--- src/rtl/ram_arbiter_pkg.sv ---
// Shared definitions for the two-master RAM arbiter: FSM encodings and master ids.
package ram_arbiter_pkg;

    // Ownership state: IDLE arbitrates every cycle, OWNx reserves the RAM for master x.
    typedef enum logic [1:0] {
        ST_IDLE = 2'd0,
        ST_OWN0 = 2'd1,
        ST_OWN1 = 2'd2
    } state_t;

    // Master identifiers as stored in the "last granted" register.
    localparam logic M0_ID = 1'b0;
    localparam logic M1_ID = 1'b1;

endpackage

--- src/rtl/ram_arbiter_rr_pick2.sv ---
// Two-way round-robin picker: a lone requester wins; on a tie the master that
// was not granted last wins. Purely combinational, one-hot (or zero) output.
module rr_pick2
    import ram_arbiter_pkg::*;
(
    input  logic [1:0] req,
    input  logic       last,
    output logic [1:0] gnt
);

    // Pick one requester, alternating on ties.
    always_comb begin
        gnt = 2'b00;
        case (req)
            2'b01:   gnt = 2'b01;
            2'b10:   gnt = 2'b10;
            2'b11:   gnt = (last == M0_ID) ? 2'b10 : 2'b01;
            default: gnt = 2'b00;
        endcase
    end

endmodule

--- src/rtl/ram_arbiter.sv ---
// Shares one single-port data RAM between the core load/store port (M0) and the
// loader/debug DMA (M1). Per-cycle round-robin, optional locked bursts bounded by
// MAX_BURST, and a one-cycle registered read response.
//
// Handshake: a master raises mN_req with stable fields and holds them until mN_gnt
// is seen high in the same cycle; req & gnt is one transfer. Grants are
// combinational, at most one per cycle, never without a request, and forced low
// while rst is asserted so nothing issued during reset produces a response.
// A granted read returns mN_rvalid for exactly one cycle on the next cycle.
module ram_arbiter
    import ram_arbiter_pkg::*;
#(
    parameter int ADDR_W    = 12,
    parameter int DATA_W    = 32,
    parameter int MAX_BURST = 8
) (
    input  logic              clk,
    input  logic              rst,

    input  logic              m0_req,
    input  logic              m0_we,
    input  logic              m0_lock,
    input  logic [ADDR_W-1:0] m0_addr,
    input  logic [DATA_W-1:0] m0_wdata,
    output logic              m0_gnt,
    output logic              m0_rvalid,
    output logic [DATA_W-1:0] m0_rdata,

    input  logic              m1_req,
    input  logic              m1_we,
    input  logic              m1_lock,
    input  logic [ADDR_W-1:0] m1_addr,
    input  logic [DATA_W-1:0] m1_wdata,
    output logic              m1_gnt,
    output logic              m1_rvalid,
    output logic [DATA_W-1:0] m1_rdata,

    output logic              ram_w_en,
    output logic [ADDR_W-1:0] ram_w_addr_o,
    output logic [DATA_W-1:0] ram_w_data_o,
    output logic              ram_r_en,
    output logic [ADDR_W-1:0] ram_r_addr_o,
    input  logic [DATA_W-1:0] ram_r_data_i,

    output logic [1:0]        dbg_state
);

    localparam int CNT_W = $clog2(MAX_BURST + 1);
    // With a burst limit of one, every beat is also the last, so a lock can never hold.
    localparam bit LOCK_OK = (MAX_BURST > 1);

    state_t             state_q, state_d;
    logic               last_q, last_d;
    logic [CNT_W-1:0]   cnt_q, cnt_d;
    logic [CNT_W-1:0]   cnt_inc;
    logic [1:0]         rvalid_q;
    logic [DATA_W-1:0]  rdata_q;

    logic [1:0]         pick_gnt;
    logic [1:0]         gnt;
    logic               gnt_id;
    logic               sel_we;
    logic               sel_lock;
    logic [ADDR_W-1:0]  sel_addr;
    logic [DATA_W-1:0]  sel_wdata;

    rr_pick2 u_pick (
        .req  ({m1_req, m0_req}),
        .last (last_q),
        .gnt  (pick_gnt)
    );

    // Grant selection, burst counting and ownership transitions.
    always_comb begin
        gnt     = 2'b00;
        state_d = state_q;
        cnt_d   = cnt_q;
        last_d  = last_q;
        cnt_inc = cnt_q + CNT_W'(1);

        case (state_q)
            ST_IDLE: gnt = pick_gnt;
            ST_OWN0: gnt = {1'b0, m0_req};
            ST_OWN1: gnt = {m1_req, 1'b0};
            default: gnt = 2'b00;
        endcase
        if (!rst) begin
            gnt = 2'b00;
        end

        gnt_id    = gnt[1];
        sel_we    = gnt_id ? m1_we    : m0_we;
        sel_lock  = gnt_id ? m1_lock  : m0_lock;
        sel_addr  = gnt_id ? m1_addr  : m0_addr;
        sel_wdata = gnt_id ? m1_wdata : m0_wdata;

        if (|gnt) begin
            last_d = gnt_id;
            if (state_q == ST_IDLE) begin
                if (sel_lock && LOCK_OK) begin
                    state_d = (gnt_id == M1_ID) ? ST_OWN1 : ST_OWN0;
                    cnt_d   = CNT_W'(1);
                end
            end else if (!sel_lock || (cnt_inc == CNT_W'(MAX_BURST))) begin
                state_d = ST_IDLE;
                cnt_d   = '0;
            end else begin
                cnt_d = cnt_inc;
            end
        end else begin
            // Owner has gone quiet: drop the lock if it no longer asks for it.
            if ((state_q == ST_OWN0 && !m0_lock) || (state_q == ST_OWN1 && !m1_lock)) begin
                state_d = ST_IDLE;
                cnt_d   = '0;
            end
        end

        if (state_q != ST_IDLE && state_q != ST_OWN0 && state_q != ST_OWN1) begin
            state_d = ST_IDLE;
            cnt_d   = '0;
        end
    end

    // RAM port drive from the granted master; idle RAM sees all zeros.
    always_comb begin
        ram_w_en     = 1'b0;
        ram_w_addr_o = '0;
        ram_w_data_o = '0;
        ram_r_en     = 1'b0;
        ram_r_addr_o = '0;
        if (|gnt) begin
            if (sel_we) begin
                ram_w_en     = 1'b1;
                ram_w_addr_o = sel_addr;
                ram_w_data_o = sel_wdata;
            end else begin
                ram_r_en     = 1'b1;
                ram_r_addr_o = sel_addr;
            end
        end
    end

    // State, counter and read-response registers.
    always_ff @(posedge clk) begin
        if (!rst) begin
            state_q  <= ST_IDLE;
            last_q   <= M1_ID;
            cnt_q    <= '0;
            rvalid_q <= 2'b00;
            rdata_q  <= '0;
        end else begin
            state_q  <= state_d;
            last_q   <= last_d;
            cnt_q    <= cnt_d;
            rvalid_q <= gnt & {~m1_we, ~m0_we};
            if (ram_r_en) begin
                rdata_q <= ram_r_data_i;
            end
        end
    end

    assign m0_gnt    = gnt[0];
    assign m1_gnt    = gnt[1];
    assign m0_rvalid = rvalid_q[0];
    assign m1_rvalid = rvalid_q[1];
    assign m0_rdata  = rdata_q;
    assign m1_rdata  = rdata_q;
    assign dbg_state = state_q;

endmodule

--- config.mk ---
export PLATFORM = asap7
export DESIGN_NAME = ram_arbiter
export DESIGN_NICKNAME = d
export VERILOG_FILES = /design/src/rtl/ram_arbiter_pkg.sv /design/src/rtl/ram_arbiter_rr_pick2.sv /design/src/rtl/ram_arbiter.sv
export SDC_FILE = /design/constraint.sdc
export NUM_CORES = 1
export LEC_CHECK = 0
export ABC_AREA = 1
export ABC_CLOCK_PERIOD_IN_PS = 840
export BUFFER_PORTS_ARGS = -buffer_cell BUFx2_ASAP7_75t_R
export CORE_ASPECT_RATIO = 0.5
export CORE_MARGIN = 1
export CORE_UTILIZATION = 48
export CORNER = WC
export DETAILED_ROUTE_END_ITERATION = 7
export GPL_ROUTABILITY_DRIVEN = 0
export PLACE_DENSITY = 0.88
export SLEW_MARGIN = 40
export SYNTH_ARGS = -nofsm -noshare
export SYNTH_HDL_FRONTEND = slang
export SYNTH_SLANG_ARGS = --single-unit
--- constraint.sdc ---
# times in ps, capacitances in fF
create_clock -name clk -period 840 [get_ports clk]
set_input_delay 168 -clock clk [delete_from_list [all_inputs] [get_ports clk]]
set_output_delay 168 -clock clk [all_outputs]
set_load 1 [all_outputs]
==> summary.md <==
| Metric | Value |
|---|---|
| DRT iter0 DRCs | `35` |
| Core Util, Final | `65.1%` |
| Clock sink total | `41` |
| DRT Pass-1 Iters | `4` |
| Worst slew pin tran | `167 ps` |
| Synth unique cells | `27` |
| Maximum VDD drop | `0.740 mV` |
| Critical-path top delay cell | `BUFx2` |
| FF-to-FF End | `m0_rdata[19]` |
| Final net count | `790` |
| CTS clock-pin slew for the worst setup and hold paths | `34 ps` |
| FMAX | `1240 MHz` |
| Final max-slew violation count | `0` |
| Boundary pin count | `256` |
| Largest net degree at the start of global routing | `45` |
| Synth top area share | `24.0%` |
| DRC | `0` |
| Worst clock skew | `5.14 ps` |
| Path depth of the worst reg2reg path | `10` |
| Final hold viol count | `0` |
| CTS H-tree depth | `2` |
| Commonest cells in the netlist | `AND2x2, NOR2x1, OAI21x1, BUFx2, INVx1` |
| Synth area leaders | `DFFHQNx1, OAI21x1, AND2x2, NOR2x1, AO21x1` |
| #FFs+latches synth | `41` |
| Final Power | `0.000137 W` |
| Syn_area_per_cell | `0.109 sq um` |
| Post-synthesis cell area | `49.8 sq um` |
| Ys async rst share | `0%` |
| Hold-fix buffers at CTS | `0` |
| Critical Path AT | `637 ps` |
| N_diodes | `0` |
| Top FF cell, synth | `DFFHQNx1` |
| Clock Tree Root | `BUFx4` |
| Critical path, cell by cell | `BUFx3 > INVx2 > NOR2x1 > OAI21x1 > NAND2x1 > INVx1 > NOR2x2 > BUFx2 > AND2x2 > BUFx2` |
| Worst Setup EP | `ram_w_data_o[0]` |
| Max_cap viols | `0` |
| Proportion of layout cells with a drive suffix above 1 | `54.1%` |
| Seq/Total Area, Yosys | `24.0%` |
| Reg2reg setup slack | `246 ps` |
| Area grow syn2layout | `31.7%` |
| Total routed wirelength | `1300 um` |
| Initial Util | `49.4%` |
| Unrepaired setup endpoints after global routing | `false` |
| WP data required | `672 ps` |
| Setup_tns | `0 ps` |
| Crit. End Element | `output pin` |
| Hold Path Class | `register to register` |
| All-Layer GR Usage | `10.2%` |
| Yosys warning count | `1` |
| Die width | `16.4 um` |
| Die area | `151 sq um` |
| Core Area | `101 sq um` |
| Slew headroom | `47.9%` |
| Row count | `26` |
| Clock latency on the worst-skew pair | `81 ps` |
| Leak pwr | `896 nW` |
| Reg2Reg Launch Point | `dbg_state[1]` |
| Final setup fails | `0` |
| Vias in the first global route | `4,376` |
| Critical setup path kind | `input pin to output pin` |
| Fin crit share | `95.8%` |
| Per-cell routed wire length | `1.81 um` |
| Overall die height | `9.21 um` |
| Most numerous cell in the Yosys netlist | `AND2x2` |
| First-pass GRT wire length | `2030 um` |
| Port buffer count | `255` |
| CTS max path bufs | `2` |
| Status | `finished clean` |
| Total setup buffers inserted after CTS | `0` |
| Pwr Density | `2090 nW/um^2` |
| Syn_nets | `585` |
| Crit path time final | `805 ps` |
| Critical Path Start Type | `input pin` |
| CTS tree | `built` |
| Worst setup path startpoint | `rst` |
| DR vias/cell | `6.30` |
| Yosys top cell by area | `DFFHQNx1` |
| Vias | `4,501` |
| CP max stage delay | `65 ps` |
| Num CTS Buffers | `5` |
| CP Max Fanout | `13` |
| Cell mode on critical path | `BUFx2` |
| HPWL Detailed | `1110 um` |
| Antenna viol nets, final | `0` |
| Post-Syn Instances | `457` |
| Grt ovf | `0` |
metrics by stage:
step	worst slack [ps]	hold slack [ps]	cell area, sq um	instances
global route	9.14	95.4	65.7	715
CTS	18.3	98.6	65.6	714
detailed placement	19.9	101	64.8	706
finish	35.2	101	65.7	715
floorplan	176	98.3	49.8	457
global placement	32.2	100	64.7	706
repair_timing:
| action | in CTS | in global routing |
|---|---|---|
| endpoints found under the hold margin | 0 | 0 |
| setup endpoints to repair | 0 | 22 |
| gates resized for setup | 0 | 1 |
how the worst min path moves through the flow:
| stage | start | cells past startpoint | end | slack, ps |
|---|---|---|---|---|
| after global routing | m1_we | 2 | rvalid_q[1] | 95 |
| after global placement | m0_rdata[14] | 2 | m0_rdata[14] | 100 |
| after CTS | m1_we | 2 | rvalid_q[1] | 99 |
| after floorplan | m0_rdata[12] | 2 | m0_rdata[12] | 98 |
| final | m0_rdata[12] | 2 | m0_rdata[12] | 101 |
| after detailed placement | m0_rdata[2] | 2 | m0_rdata[2] | 101 |
power by group:
group	internal, W	switching (W)	leakage, nW
sequential	0.0000501	0.00000190	110
combinational	0.0000296	0.0000285	774
clock	0.0000114	0.0000147	12.1
total	0.0000911	0.0000450	896
cell families after synthesis:
| logic type | count (synthesis) | synth area share (%) |
|---|---|---|
| and+or+nand+nor | 187 | 35.9 |
| AOI/OAI and AO/OA | 111 | 23.4 |
| buffers and inverters | 117 | 16.4 |
| xor gates and xnor gates | 1 | 0.322 |
| DFF | 41 | 24.0 |
layout make-up:
| class | count | area (sq um) |
|---|---|---|
| Clock buffer | 7 | 0.700 |
| Clock inverter | 1 | 0.0729 |
| Fill cell | 565 | 35.2 |
| Inverter | 51 | 2.30 |
| Multi-Input combinational cell | 300 | 29.8 |
| Sequential cell | 41 | 12.0 |
| Tap cell | 52 | 1.52 |
| Timing Repair Buffer | 263 | 19.3 |
flip-flops by register name, summed over array words and instances, names as in the netlist:
name	cells
cnt_q	4
dbg_state	2
last_q	1
m0_rdata	32
rvalid_q	2
cells in the final DEF (no fill, tap or decap):
master / n
NOR2x2: 11
INVx1: 48
NAND3x2: 1
NAND2x2: 2
NAND3x1: 8
OAI21x1: 53
BUFx2: 259
XOR2x2: 1
INVx3: 3
BUFx6f: 1
DFFHQNx1: 41
INVx2: 1
NOR2x1: 56
OAI22x1: 1
AO221x1: 1
AND2x2: 65
AO21x2: 1
BUFx4: 5
BUFx3: 4
AOI22x1: 1
AO21x1: 45
AND3x1: 35
BUFx4f: 1
OR3x1: 1
OA21x2: 4
AOI21x1: 5
NAND2x1: 9
layer usage:
metal	up-vias	global-route usage, %	part of all wire (%)	wire length [um]
M1	1823	-	-	-
M2	2122	17.9	29	380
M3	392	19.2	43	561
M4	162	7.68	18	228
M5	2	5.77	9.6	125
M6	0	0	0	0
M7	-	0	0	0
worst max-delay path: cells and delay by family:
kind / cells / cell delay, ps
AND/OR/NAND/NOR: 4 / 180
buffers and inverters: 5 / 232
AO/OA/AOI/OAI: 1 / 51
Power figures use the tool's default switching activity.
